**config.mk**
```make
export PLATFORM = ihp-sg13g2
export DESIGN_NAME = stop_watch_ctrl
export DESIGN_NICKNAME = d
export VERILOG_FILES = /design/src/rtl/stop_watch_pkg.sv /design/src/rtl/btn_debounce.sv /design/src/rtl/stop_watch_ctrl.sv
export SDC_FILE = /design/constraint.sdc
export NUM_CORES = 1
export LEC_CHECK = 0
export BUFFER_PORTS_ARGS = -buffer_cell sg13g2_buf_2
export CAP_MARGIN = 30
export CORE_AREA = 18 18 81 84
export DETAILED_ROUTE_END_ITERATION = 6
export DIE_AREA = 0 0 99 102
export PLACE_DENSITY_LB_ADDON = 0.05
export RECOVER_POWER = 25
export SLEW_MARGIN = 15
export SYNTH_ARGS = -nofsm -noshare
export SYNTH_HDL_FRONTEND = slang
export SYNTH_HIERARCHICAL = 1
export SYNTH_SLANG_ARGS = --single-unit
```
**constraint.sdc**
```tcl
create_clock -name clk -period 0.9 [get_ports clk]
set_input_delay 0 -clock clk [delete_from_list [all_inputs] [get_ports clk]]
set_output_delay 0 -clock clk [all_outputs]
set_load 0.02 [all_outputs]
```
**src/rtl/stop_watch_pkg.sv**
```systemverilog
// Shared state encoding and defaults for the stopwatch control block.
// Feature macro: STOP_WATCH_CTRL_LAP_EN enables the LAP state.
package stop_watch_pkg;

    typedef enum logic [1:0] {
        ST_IDLE = 2'd0,
        ST_RUN  = 2'd1,
        ST_STOP = 2'd2,
        ST_LAP  = 2'd3
    } state_e;

    localparam int DEB_CYCLES_DEF = 20;

endpackage

```
**src/rtl/btn_debounce.sv**
```systemverilog
// Raw push button: 2-flop synchronizer, debouncer, rising-edge press pulse.
// Feature macro: none (used by stop_watch_ctrl, see STOP_WATCH_CTRL_LAP_EN).
module btn_debounce
    import stop_watch_pkg::*;
#(
    parameter int DEB_CYCLES = DEB_CYCLES_DEF
) (
    input  logic clk,
    input  logic rst,
    input  logic i_btn,
    output logic o_press
);

    localparam int CW = $clog2(DEB_CYCLES + 1);

    logic [1:0]    r_sync;
    logic          r_lvl;
    logic          r_lvl_q;
    logic [CW-1:0] r_cnt;

    // Sync the raw level, then flip the debounced level after a full run
    // of mismatching cycles; any agreeing cycle restarts the run.
    always_ff @(posedge clk) begin
        if (rst) begin
            r_sync  <= 2'b00;
            r_lvl   <= 1'b0;
            r_lvl_q <= 1'b0;
            r_cnt   <= '0;
        end else begin
            r_sync  <= {r_sync[0], i_btn};
            r_lvl_q <= r_lvl;
            if (r_sync[1] == r_lvl) begin
                r_cnt <= '0;
            end else if (r_cnt == CW'(DEB_CYCLES - 1)) begin
                r_lvl <= r_sync[1];
                r_cnt <= '0;
            end else begin
                r_cnt <= r_cnt + CW'(1);
            end
        end
    end

    // One-cycle press pulse on the debounced rising edge only.
    assign o_press = r_lvl & ~r_lvl_q;

endmodule

```
**src/rtl/stop_watch_ctrl.sv**
```systemverilog
// Stopwatch control FSM driven by two debounced push buttons.
// Feature macro: STOP_WATCH_CTRL_LAP_EN enables the LAP/display-freeze state.
module stop_watch_ctrl
    import stop_watch_pkg::*;
#(
    parameter int DEB_CYCLES = DEB_CYCLES_DEF
) (
    input  logic       clk,
    input  logic       rst,
    input  logic       btn_start,
    input  logic       btn_lap,
    output logic       enable,
    output logic       zero,
    output logic       lap_hold,
    output logic [1:0] state
);

    logic   w_start;
    logic   w_lap;
    state_e r_state;
    state_e w_next;
    logic   w_en_nx;
    logic   w_hold_nx;
    logic   w_zero_nx;
    logic   r_enable;
    logic   r_zero;
    logic   r_lap_hold;

    btn_debounce #(.DEB_CYCLES(DEB_CYCLES)) u_deb_start (
        .clk     (clk),
        .rst     (rst),
        .i_btn   (btn_start),
        .o_press (w_start)
    );

    btn_debounce #(.DEB_CYCLES(DEB_CYCLES)) u_deb_lap (
        .clk     (clk),
        .rst     (rst),
        .i_btn   (btn_lap),
        .o_press (w_lap)
    );

    // State and registered outputs, loaded from the next-state decode.
    always_ff @(posedge clk) begin
        if (rst) begin
            r_state    <= ST_IDLE;
            r_enable   <= 1'b0;
            r_zero     <= 1'b0;
            r_lap_hold <= 1'b0;
        end else begin
            r_state    <= w_next;
            r_enable   <= w_en_nx;
            r_zero     <= w_zero_nx;
            r_lap_hold <= w_hold_nx;
        end
    end

    // Next state; start is tested first so it wins over a same-cycle lap.
    always_comb begin
        w_next = r_state;
        unique case (r_state)
            ST_IDLE: begin
                if (w_start) w_next = ST_RUN;
            end
            ST_RUN: begin
                if (w_start) begin
                    w_next = ST_STOP;
                end else if (w_lap) begin
`ifdef STOP_WATCH_CTRL_LAP_EN
                    w_next = ST_LAP;
`else
                    w_next = ST_RUN;
`endif
                end
            end
            ST_LAP: begin
`ifdef STOP_WATCH_CTRL_LAP_EN
                if (w_start)    w_next = ST_STOP;
                else if (w_lap) w_next = ST_RUN;
`else
                w_next = ST_IDLE;
`endif
            end
            ST_STOP: begin
                if (w_start)    w_next = ST_RUN;
                else if (w_lap) w_next = ST_IDLE;
            end
            default: w_next = ST_IDLE;
        endcase
    end

    // Output decode on the next state so outputs track state exactly.
    always_comb begin
        w_en_nx   = (w_next == ST_RUN) || (w_next == ST_LAP);
        w_zero_nx = (r_state == ST_STOP) && (w_next == ST_IDLE);
`ifdef STOP_WATCH_CTRL_LAP_EN
        w_hold_nx = (w_next == ST_LAP);
`else
        w_hold_nx = 1'b0;
`endif
    end

    assign enable   = r_enable;
    assign zero     = r_zero;
    assign lap_hold = r_lap_hold;
    assign state    = r_state;

endmodule

```
Word level (Yosys, flattened, before mapping)
Index checks and enable logic that the tools add are counted. W data, S select, Z words.

Memory bits (writable): 0. Output and inout port bits: 5. Bits in registers: 22. Word-level logic and storage cells: 42. Memory bits (read-only): 0. Input bits: 4. Latch bits: 0. Memories kept: 0.

Reductions and logical operators: 8. $add $sub $neg: 2. Div/mod/pow operators: 0. Eq/ne operators: 9. Bitwise logic cells: 6. Order comparisons: 0. Multipliers: 0. Multiplexer cells: 6. Shift-type cells: 0.

Operators with widths (count): $add A5 B1 Y5 const B (2); $eq A5 B5 Y1 const B (2); $mux W2 (5); $pmux W2 S4 (1); $eq A2 B2 Y1 const B (3); $reduce_or A3 Y1 (2); $eq A2 B1 Y1 const B (2); $logic_not A2 Y1 (2); $not A1 Y1 (4); $reduce_and A2 Y1 (2); $and A1 B1 Y1 (2); $eq A1 B1 Y1 (2); $logic_and A1 B1 Y1 (1); $logic_or A1 B1 Y1 (1).

Depth between registers and ports, before layout
Gate-level depths: netlist of the first run.

Depth after elaboration: 7. Mapped depth: 3. Mapped depth without buffers: 3.

Hierarchy
Netlist of the first run, hierarchy kept.

Modules (own cells, without submodules): btn_debounce (instances 2, seq. area each 440.9 um^2, cells each 41, area an instance 774.7 um^2); stop_watch_ctrl (instances 1, seq. area each 147.0 um^2, cells each 16, area an instance 275.8 um^2).

Worst setup path after synthesis of the first run
OpenSTA, ideal clock, no wires.

Kind: register -> register. Start point: register u_deb_start.r_lvl. End point: register r_enable, in the netlist enable. Setup slack: 0.171 ns. Buffers on the path: 0. Arrival time: 0.609 ns. Cell stages (with the launch flop): 4. Clock period less this slack: 0.729 ns. Data required time: 0.780 ns. Setup time: 0.120 ns. Cells stage by stage: dfrbpq_1 -> nor2b_1 -> mux2_2 -> nor2_1.

Word-level cells in the longest chain between the ends: 5. Elaborated cells on any way between the ends: 8. Those cells by class: eq/ne: 2; mux: 4; bitwise: 1; reduce/logical: 1.

RTL lines: from (decl) (RTL line btn_debounce.sv:17) `logic r_lvl;`; from (signal assigned) (RTL line btn_debounce.sv:35) `r_lvl <= r_sync[1];`; $and A1 B1 Y1 (*) (RTL line btn_debounce.sv:44) `assign o_press = r_lvl & ~r_lvl_q;`; named net w_start (RTL line stop_watch_ctrl.sv:18) `logic w_start;`; $mux W2 (on tied branches) (RTL line stop_watch_ctrl.sv:85, stop_watch_ctrl.sv:63, stop_watch_ctrl.sv:66); $pmux W2 S4 (*) (RTL line stop_watch_ctrl.sv:61) `unique case (r_state)`; $eq A2 B1 Y1 / $eq A2 B2 Y1 (equally long branches) (RTL line stop_watch_ctrl.sv:94) `w_en_nx = (w_next == ST_RUN) || (w_next == ST_LAP);`; $logic_or A1 B1 Y1 (*) (RTL line stop_watch_ctrl.sv:94); to (signal assigned) (RTL line stop_watch_ctrl.sv:52) `r_enable <= w_en_nx;`; to (decl) (RTL line stop_watch_ctrl.sv:25) `logic r_enable;`.

Mark *: on every way through the listed nets, which the timed path passes. The rest lies on a longest branch. A chain may end at the register's enable or synchronous reset.

Worst setup path after layout of the first run
Ends and elaborated chain as after synthesis.

==> Flow_metrics.wiki, run 1 <==
{| class="wikitable"
! Metric !! Value
|-
| Maximum number of pins on one net before global-route repair || 9
|-
| Total routing resource utilization after global routing || 0.0377
|-
| Minimum setup slack in the final design || 0.0750 ns
|-
| GRT busiest layer || Metal2
|-
| Detailed-placement wirelength estimate || 1600 µm
|-
| Detailed-route via count || 656
|-
| Area of the core || 4010 µm²
|-
| Area overhead of the layout relative to synthesis || 18.2%
|-
| Mean Syn Cell Area || 18.6 µm²
|-
| H-tree lvl count || 2
|-
| Metal3 Use GR || 0.0583
|-
| Horizontal die dimension || 99 µm
|-
| Pins over their fanout limit || 0
|-
| Top-area cell type share of the netlist area || 0.564
|-
| Max-slew violation count || 0
|-
| Proportion of synthesized chip area in sequential cells || 0.564
|-
| Slew @ Worst Pin || 0.158 ns
|-
| Reg2reg start || u_deb_start/r_lvl
|-
| Number of distinct library cells after synthesis || 26
|-
| Count of routing violations after the opening detailed-route iteration || 28
|-
| Library cell with the largest summed area after synthesis || sg13g2_dfrbpq_1
|-
| DRT antenna net count || 0
|-
| DR pass1 iterations || 3
|-
| Yosys Warn Count || 5
|-
| Worst Min Path Start || u_deb_lap/r_sync[0]
|-
| Placement-stage worst setup slack || 0.0909 ns
|-
| Period utilisation layout || 0.917
|-
| Post-synthesis register bit count || 21
|-
| Num Clock Sinks || 21
|-
| Total grt overflow || 0
|-
| Number of cell rows || 17
|-
| Die boundary height || 102 µm
|-
| Hold violation total from the final report || 0
|-
| Outcome || complete, no violations
|-
| Worst min-delay path class || reg2reg
|-
| Post-Syn Instances || 98
|-
| Max Cap Violations || 0
|-
| Total placed instance area || 2020 µm²
|-
| Initial standard-cell utilization of the core || 0.455
|-
| Power density over the cells || 764 nW/µm²
|-
| Startpoint types || flip-flop
|-
| TritonCTS clock tree || built
|-
| Vias in the first global route || 748
|-
| Area share of xor/xnor cells in the synthesized design || 0.0477
|-
| Launching instance or port of the critical path || u_deb_start/r_lvl
|-
| Average detailed-routed wire length per instance || 16.6 µm
|-
| Number of buffer cells added on primary ports || 7
|-
| Clock buffer count from CTS || 5
|-
| Mux share of post-synthesis cell area || 0.0308
|-
| Remaining max-slew budget at the tightest pin || 0.937
|-
| Data required, critical path || 0.98 ns
|-
| DRC || 0
|-
| Ratio of cells with drive above 1 in the final layout || 0.125
|-
| Total standard cell area after synthesis || 1830 µm²
|-
| Final antenna diode count || 0
|-
| Sum of negative setup slack || 0 ns
|-
| Category of the critical setup timing path || reg2reg
|-
| Insertion delay to the later sink of the worst-skew pair || 0.20 ns
|-
| Worst clock skew on the final layout || 0.00702 ns
|-
| Largest family of logic cells by synthesized area || simple AND/OR/NAND/NOR gates
|-
| Max VDD drop || 0.00546 V
|-
| Top cells by area in the synthesized netlist || sg13g2_dfrbpq_1, sg13g2_nand2b_1, sg13g2_nor2b_1
|-
| GR Layer Usage Metal4 || 0
|-
| Wire length of the first global-routing pass || 4020 µm
|-
| Weighted congestion at the end of routability-driven global placement || 0.455
|-
| Unrepaired setup endpoints after global routing || no
|-
| Fmax || 1210 MHz
|-
| Capturing element type of the critical path || flip-flop
|-
| Crit path time final || 0.825 ns
|-
| Max Root-Sink Buffers || 2
|-
| Final design area excluding fillers || 2160 µm²
|-
| Crit path arrival time || 0.91 ns
|-
| Hold Worst Slack || 0.260 ns
|-
| Setup violation total in the final timing report || 0
|-
| Filler Cells Inserted || 246
|-
| DR vias/cell || 4.82
|-
| Simple-gate share of the synthesized area || 0.273
|-
| Top-Level Pins || 9
|-
| Aggregate routed wire length || 2250 µm
|-
| Master cell of the clock root buffer || sg13g2_buf_2
|-
| Clock-pin slew on the worst setup and hold paths || 0.07 ns
|-
| Final Net Count || 139
|-
| Leakage || 0.120 µW
|-
| Crit-path max FO || 5
|-
| Metal2 demand-to-capacity share in global routing || 0.0959
|-
| Die Footprint || 10100 µm²
|-
| Number of gates given a new drive strength after cts || 0
|-
| Fraction of the mapped netlist area in compound gates || 0.0577
|-
| Antenna violations before repair || 0
|-
| Number of tap cells added at floorplan || 0
|}
## sequential cells by signal, summed over array words and instances (netlist names), 2 cells and up
register,count
u_deb_lap/r_cnt,5
u_deb_start/r_cnt,5
u_deb_lap/r_sync,2
u_deb_start/r_sync,2
## per-stage QoR
step,util,power (µW),std cells
after floorplan,-,1320,116
after global placement,0.504,1330,123
after detailed placement,0.504,1330,123
after CTS,0.539,1670,136
after global routing,0.538,1710,136
final,0.538,1650,136
## cell usage after synthesis
library cell and number:
sg13g2_or4_1 1, sg13g2_nor3_2 2, sg13g2_tiehi 3, sg13g2_nand3_1 3, sg13g2_dfrbpq_1 21, sg13g2_mux2_2 1, sg13g2_tielo 1, sg13g2_a21o_1 2
sg13g2_nand2_2 2, sg13g2_buf_1 2, sg13g2_xnor2_1 2, sg13g2_a21oi_2 1, sg13g2_nor2b_1 12, sg13g2_nand2_1 2, sg13g2_inv_1 1, sg13g2_a21oi_1 2
sg13g2_nand3b_1 2, sg13g2_o21ai_1 2, sg13g2_and2_1 4, sg13g2_mux2_1 2, sg13g2_a221oi_1 2, sg13g2_nor2_1 7, sg13g2_nor4_1 1, sg13g2_nand2b_2 2
sg13g2_xor2_1 4, sg13g2_nand2b_1 14
## logic make-up after synthesis
family,after synthesis
other,4
AOI/OAI and AO/OA,9
muxes,3
and+or+nand+nor,52
xor gates and xnor gates,6
DFF,21
buffers and inverters,3
## cell usage in the layout (no fill, tap or decap), types with 3 or more instances in the layout
| master | synthesis | routed |
|---|---|---|
| sg13g2_dlygate4sd3_1 | 0 | 5 |
| sg13g2_nor2b_1 | 12 | 12 |
| sg13g2_buf_2 | 0 | 9 |
| sg13g2_xor2_1 | 4 | 4 |
| sg13g2_nand3_1 | 3 | 3 |
| sg13g2_inv_1 | 1 | 4 |
| sg13g2_nor2_1 | 7 | 7 |
| sg13g2_nand2b_1 | 14 | 14 |
| sg13g2_and2_1 | 4 | 4 |
| sg13g2_tiehi | 3 | 21 |
| sg13g2_buf_1 | 2 | 5 |
| sg13g2_dfrbpq_1 | 21 | 21 |
## per-layer routing
| layer | vias to the layer above | share of wire | wire [µm] |
|---|---|---|---|
| Metal4 | 0 | 0 | 0 |
| Metal5 | - | 0 | 0 |
| Metal1 | 387 | - | - |
| Metal2 | 269 | 0.58 | 1300 |
| Metal3 | 0 | 0.42 | 956 |
## what timing repair did
item                      CTS  global route
setup buffers               0             0
hold endpoints to repair    4             0
hold buffers                5             0
## cell type report
cell class	instances	area, µm²	share of cell area
flip-flops and latches	21	1030	0.477
multi-input cells	70	748	0.347
tie cells	22	160	0.0740
repair buffers	14	154	0.0715
clock buffers	5	45.4	0.0210
clock inverters	3	16.3	0.00757
inverters	1	5.44	0.00252
## report_power, final
group / total, µW / switching, µW / internal [µW]
Clock: 330 / 209 / 121
Combinational: 52.4 / 24.6 / 27.8
Sequential: 1270 / 4.60 / 1260
## worst max-delay path: stages (launching register included)
cell and delay (ns):
sg13g2_dfrbpq_1 0.24, sg13g2_nor2b_1 0.20, sg13g2_mux2_2 0.22, sg13g2_nor2_1 0.05
## final timing paths
path / end / slack (ns) / cells past startpoint
worst max-delay path: enable / 0.08 / 3
worst min-delay path: u_deb_lap/r_sync[1] / 0.26 / 1
worst max register to register: enable / 0.08 / 3
worst min register to register: u_deb_lap/r_sync[1] / 0.26 / 1
No activity file was read; power rests on OpenSTA's default activity.
==> run 2, diff against run 1 <==
--- a/config.mk
+++ b/config.mk
@@ -7,9 +7,9 @@
 export LEC_CHECK = 0
 export BUFFER_PORTS_ARGS = -buffer_cell sg13g2_buf_2
 export CAP_MARGIN = 30
-export CORE_AREA = 18 18 81 84
+export CORE_AREA = 24 24 87 90
 export DETAILED_ROUTE_END_ITERATION = 6
-export DIE_AREA = 0 0 99 102
+export DIE_AREA = 0 0 111 114
 export PLACE_DENSITY_LB_ADDON = 0.05
 export RECOVER_POWER = 25
 export SLEW_MARGIN = 15
==> run 2 against run 1 <==
  * Total power fell by 0.61%
  * Register-to-register slack is essentially flat
  * Non-clock buffer count decreased by 1
  * Critical path depth did not move
  * Global-route usage decreased by 0.84 points
  * Cell area down 0.59%
  * Largest power group unchanged
  * Largest cell class unchanged
  * Fmax increased by 1.4%
  * Clock-buffer cell count unchanged
  * Routed wire length is 1.1% higher
==> Flow_metrics.wiki, run 2 (same netlist as run 1, synthesis figures left out) <==
{| class="wikitable"
! Metric !! Value
|-
| Ratio of cells with drive above 1 in the final layout || 0.141
|-
| Die Footprint || 12700 µm²
|-
| Area of the core || 3800 µm²
|-
| Pins over their fanout limit || 0
|-
| Sum of negative setup slack || 0 ns
|-
| Master cell of the clock root buffer || sg13g2_buf_2
|-
| Startpoint types || flip-flop
|-
| Clock-pin slew on the worst setup and hold paths || 0.07 ns
|-
| Crit path arrival time || 0.90 ns
|-
| Crit path time final || 0.814 ns
|-
| Max VDD drop || 0.00494 V
|-
| DRC || 0
|-
| Antenna violations before repair || 0
|-
| Final design area excluding fillers || 2140 µm²
|-
| Period utilisation layout || 0.904
|-
| Detailed-placement wirelength estimate || 1670 µm
|-
| Weighted congestion at the end of routability-driven global placement || 0.474
|-
| Average detailed-routed wire length per instance || 16.9 µm
|-
| Register cell area after layout || 1030 µm²
|-
| Vias in the first global route || 661
|-
| Area overhead of the layout relative to synthesis || 17.5%
|-
| Leading cell types in the layout, fill and taps excluded || sg13g2_dfrbpq_1, sg13g2_tiehi, sg13g2_nand2b_1
|-
| DR pass1 iterations || 3
|-
| Slew @ Worst Pin || 0.160 ns
|-
| Num Clock Sinks || 21
|-
| Count of routing violations after the opening detailed-route iteration || 42
|-
| Capturing element type of the critical path || flip-flop
|-
| Worst clock skew on the final layout || 0.00692 ns
|-
| Clock buffer count from CTS || 5
|-
| Largest registers ranked by flip-flop count || u_deb_lap/r_cnt: 5 flops, u_deb_start/r_cnt: 5 flops
|-
| Max Cap Violations || 0
|-
| Total area of multi-input combinational cells || 748 µm²
|-
| DRT antenna net count || 0
|-
| H-tree lvl count || 2
|-
| Number of tap cells added at floorplan || 0
|-
| Post CTS Setup Buffer Count || 0
|-
| Number of buffer cells added on primary ports || 7
|-
| Aggregate routed wire length || 2280 µm
|-
| Max-slew violation count || 0
|-
| Top-Level Pins || 9
|-
| CTS Hold Bufs || 4
|-
| Category of the critical setup timing path || reg2reg
|-
| Initial standard-cell utilization of the core || 0.480
|-
| Wire length of the first global-routing pass || 3840 µm
|-
| Hold violation total from the final report || 0
|-
| Power density over the cells || 764 nW/µm²
|-
| Crit-path max FO || 5
|-
| Leakage || 0.108 µW
|-
| Detailed-route via count || 648
|-
| Maximum number of pins on one net before global-route repair || 9
|-
| Worst min-delay path class || reg2reg
|-
| Max Root-Sink Buffers || 2
|-
| Outcome || complete, no violations
|-
| Data required, critical path || 0.98 ns
|-
| Insertion delay to the later sink of the worst-skew pair || 0.20 ns
|-
| Total placed instance area || 2020 µm²
|-
| TritonCTS clock tree || built
|-
| Filler Cells Inserted || 223
|-
| Final antenna diode count || 0
|-
| Fmax || 1230 MHz
|-
| Unrepaired setup endpoints after global routing || no
|-
| Number of cell rows || 16
|-
| DR vias/cell || 4.80
|-
| Remaining max-slew budget at the tightest pin || 0.936
|-
| Die boundary height || 114 µm
|-
| Total routing resource utilization after global routing || 0.0293
|-
| Horizontal die dimension || 111 µm
|-
| Total grt overflow || 0
|-
| Number of gates given a new drive strength after cts || 0
|-
| Setup violation total in the final timing report || 0
|-
| Final Net Count || 138
|}
## run 2: cell types whose count changed in the layout (fill, tap and decap cells not counted), sizes merged
cell / previous run / this run
dlygate4sd3: 5 / 4
## run 2: layout make-up
type	instances	share of cell area
clock buffers	5	0.0212
multi-input cells	70	0.349
tie cells	22	0.0745
inverters	1	0.00254
repair buffers	13	0.0660
clock inverters	3	0.00761
flip-flops and latches	21	0.480
## run 2: path summary, 6_finish.rpt
path         slack, ns             endpoint           startpoint  cells after the start
min reg2reg       0.26  u_deb_lap/r_sync[1]  u_deb_lap/r_sync[0]                      1
min               0.26  u_deb_lap/r_sync[1]  u_deb_lap/r_sync[0]                      1
max               0.09               enable    u_deb_start/r_lvl                      3
max reg2reg       0.09               enable    u_deb_start/r_lvl                      3
## run 2: where the power goes
| group | total [µW] | internal [µW] | switching (µW) |
|---|---|---|---|
| logic | 50.0 | 25.9 | 24.1 |
| clock network | 321 | 121 | 200 |
| registers | 1270 | 1260 | 4.81 |
## run 2: per-layer routing
metal | GRT usage | up-vias | routed length (µm)
Metal1 | - | 385 | -
Metal2 | 0.0706 | 263 | 1270
Metal3 | 0.0492 | 0 | 1000
Metal4 | 0 | 0 | 0
Metal5 | 0 | - | 0
## run 2: critical path, cell delays in order (launching register included)
cell             delay, ns
sg13g2_dfrbpq_1       0.24
sg13g2_nor2b_1        0.20
sg13g2_mux2_2         0.22
sg13g2_nor2_1         0.05
## run 2: metrics by stage
stage / hold WS [ns] / utilization / instances / setup slack, ns / power, µW
finish: 0.264 / 0.564 / 135 / 0.0864 / 1640
global route: 0.281 / 0.564 / 135 / 0.00477 / 1700
CTS: 0.264 / 0.565 / 135 / 0.0776 / 1650
detailed placement: 0.157 / 0.531 / 123 / 0.121 / 1330
global placement: 0.155 / 0.531 / 123 / 0.147 / 1330
floorplan: 0.0499 / - / 116 / 0.171 / 1320
==> run 3, diff against run 2 <==
--- a/config.mk
+++ b/config.mk
@@ -11,7 +11,7 @@
 export DETAILED_ROUTE_END_ITERATION = 6
 export DIE_AREA = 0 0 111 114
 export PLACE_DENSITY_LB_ADDON = 0.05
-export RECOVER_POWER = 25
+export RECOVER_POWER = 100
 export SLEW_MARGIN = 15
 export SYNTH_ARGS = -nofsm -noshare
 export SYNTH_HDL_FRONTEND = slang
==> run 3 against run 2 <==
  * Clock-buffer cell count is the same
  * Final cell count unchanged
  * Combinational power about the same
  * Setup slack about the same
  * Core utilization fell by 0.33 points
  * Sequential share of layout area rose by 0.29 points
  * Critical endpoint unchanged
  * Largest cell class unchanged
  * Highest routed layer unchanged
==> Flow_metrics.wiki, run 3 (same netlist as run 1, synthesis figures left out) <==
{| class="wikitable"
! Metric !! Value
|-
| Largest registers ranked by flip-flop count || u_deb_lap/r_cnt: 5 flops, u_deb_start/r_cnt: 5 flops
|-
| Vias in the first global route || 661
|-
| Insertion delay to the later sink of the worst-skew pair || 0.20 ns
|-
| Unrepaired setup endpoints after global routing || no
|-
| Average detailed-routed wire length per instance || 16.9 µm
|-
| DR pass1 iterations || 3
|-
| Sum of negative setup slack || 0 ns
|-
| GR Layer Usage Metal4 || 0
|-
| Detailed-route via count || 649
|-
| Weighted congestion at the end of routability-driven global placement || 0.474
|-
| Detailed-placement wirelength estimate || 1670 µm
|-
| Post CTS Setup Buffer Count || 0
|-
| Final antenna diode count || 0
|-
| Clock buffer count from CTS || 5
|-
| Ratio of cells with drive above 1 in the final layout || 0.111
|-
| Horizontal die dimension || 111 µm
|-
| Crit path arrival time || 0.90 ns
|-
| Critical path, cell by cell || nor2b_1 > mux2_2 > nor2_1
|-
| Num Clock Sinks || 21
|-
| Number of gates given a new drive strength after cts || 0
|-
| Metal2 demand-to-capacity share in global routing || 0.0706
|-
| Wire length of the first global-routing pass || 3840 µm
|-
| Max Root-Sink Buffers || 2
|-
| Metal3 Use GR || 0.0492
|-
| Hold Worst Slack || 0.263 ns
|-
| GRT busiest layer || Metal2
|-
| Crit-path max cell delay || 0.24 ns
|-
| Outcome || complete, no violations
|-
| Leading cell types in the layout, fill and taps excluded || sg13g2_dfrbpq_1, sg13g2_tiehi, sg13g2_nand2b_1
|-
| DR vias/cell || 4.81
|-
| CTS Hold Bufs || 4
|-
| Clock-pin slew on the worst setup and hold paths || 0.07 ns
|-
| DRT antenna net count || 0
|-
| Area overhead of the layout relative to synthesis || 16.8%
|-
| Remaining max-slew budget at the tightest pin || 0.936
|-
| Die boundary height || 114 µm
|-
| Final Net Count || 138
|-
| Final cell count without fillers || 135
|-
| Worst min-delay path class || reg2reg
|-
| Crit-path max FO || 5
|-
| Setup violation total in the final timing report || 0
|-
| Crit path time final || 0.814 ns
|-
| Category of the critical setup timing path || reg2reg
|-
| Maximum number of pins on one net before global-route repair || 9
|-
| Count of routing violations after the opening detailed-route iteration || 55
|-
| Max VDD drop || 0.00494 V
|-
| Leakage || 0.108 µW
|-
| H-tree lvl count || 2
|-
| Antenna violations before repair || 0
|-
| Slew @ Worst Pin || 0.160 ns
|-
| Number of cell rows || 16
|-
| Total routing resource utilization after global routing || 0.0293
|-
| Top-Level Pins || 9
|-
| Max-slew violation count || 0
|-
| Fmax || 1230 MHz
|-
| Pins over their fanout limit || 0
|-
| Number of tap cells added at floorplan || 0
|-
| Data required, critical path || 0.98 ns
|-
| Number of placed instances with taps included || 123
|-
| Slowest-stage cell, CP || sg13g2_dfrbpq_1
|-
| Fin util || 0.561
|-
| Total power after layout || 1640 µW
|-
| Initial standard-cell utilization of the core || 0.480
|-
| Period utilisation layout || 0.904
|-
| Power density over the cells || 769 nW/µm²
|-
| Aggregate routed wire length || 2280 µm
|-
| Max Cap Violations || 0
|-
| TritonCTS clock tree || built
|-
| Total grt overflow || 0
|-
| Area of the core || 3800 µm²
|-
| Die Footprint || 12700 µm²
|-
| Hold violation total from the final report || 0
|-
| Capturing element type of the critical path || flip-flop
|-
| Master cell of the clock root buffer || sg13g2_buf_2
|-
| Number of buffer cells added on primary ports || 7
|-
| Startpoint types || flip-flop
|-
| Worst clock skew on the final layout || 0.00804 ns
|-
| DRC || 0
|}
run 3: cell count changes in the layout (fill, tap and decap cells not counted):
cell / delta
sg13g2_buf_1: +2
sg13g2_buf_2: -2
sg13g2_nand2b_2: -1
sg13g2_nand2_1: +1
sg13g2_nand2_2: -1
sg13g2_nand2b_1: +1
run 3: layout make-up:
class | instances | area [µm²]
Timing Repair Buffer | 13 | 138
Clock buffer | 5 | 45.4
Multi-Input combinational cell | 70 | 738
Sequential cell | 21 | 1030
Clock inverter | 3 | 16.3
Tie cell | 22 | 160
Fill cell | 223 | 1670
Inverter | 1 | 5.44
run 3: per-layer routing:
metal   vias to the layer above  share of wire  wire (µm)
Metal1                      385              -          -
Metal2                      264           0.56       1270
Metal3                        0           0.44       1010
Metal4                        0              0          0
Metal5                        -              0          0
run 3: critical path, delay by kind of cell (launching register included):
kind,cells,cell delay [ns]
DFF,1,0.24
muxes,1,0.22
and+or+nand+nor,2,0.25
run 3: path summary, 6_finish.rpt:
check	start	end	slack, ns	depth (start not counted)
max reg2reg	u_deb_start/r_lvl	enable	0.09	3
min	u_deb_lap/r_sync[0]	u_deb_lap/r_sync[1]	0.26	1
max	u_deb_start/r_lvl	enable	0.09	3
min reg2reg	u_deb_lap/r_sync[0]	u_deb_lap/r_sync[1]	0.26	1
run 3: power breakdown:
| group | internal (µW) | switching [µW] |
|---|---|---|
| Clock | 121 | 201 |
| Sequential | 1260 | 4.69 |
| Combinational | 25.9 | 24.1 |
run 3: per-stage QoR:
stage,worst slack (ns),cell area [µm²]
after floorplan,0.171,1960
after global placement,0.147,2020
after detailed placement,0.121,2020
after CTS,0.0776,2150
after global routing,0.00477,2130
final,0.0864,2130
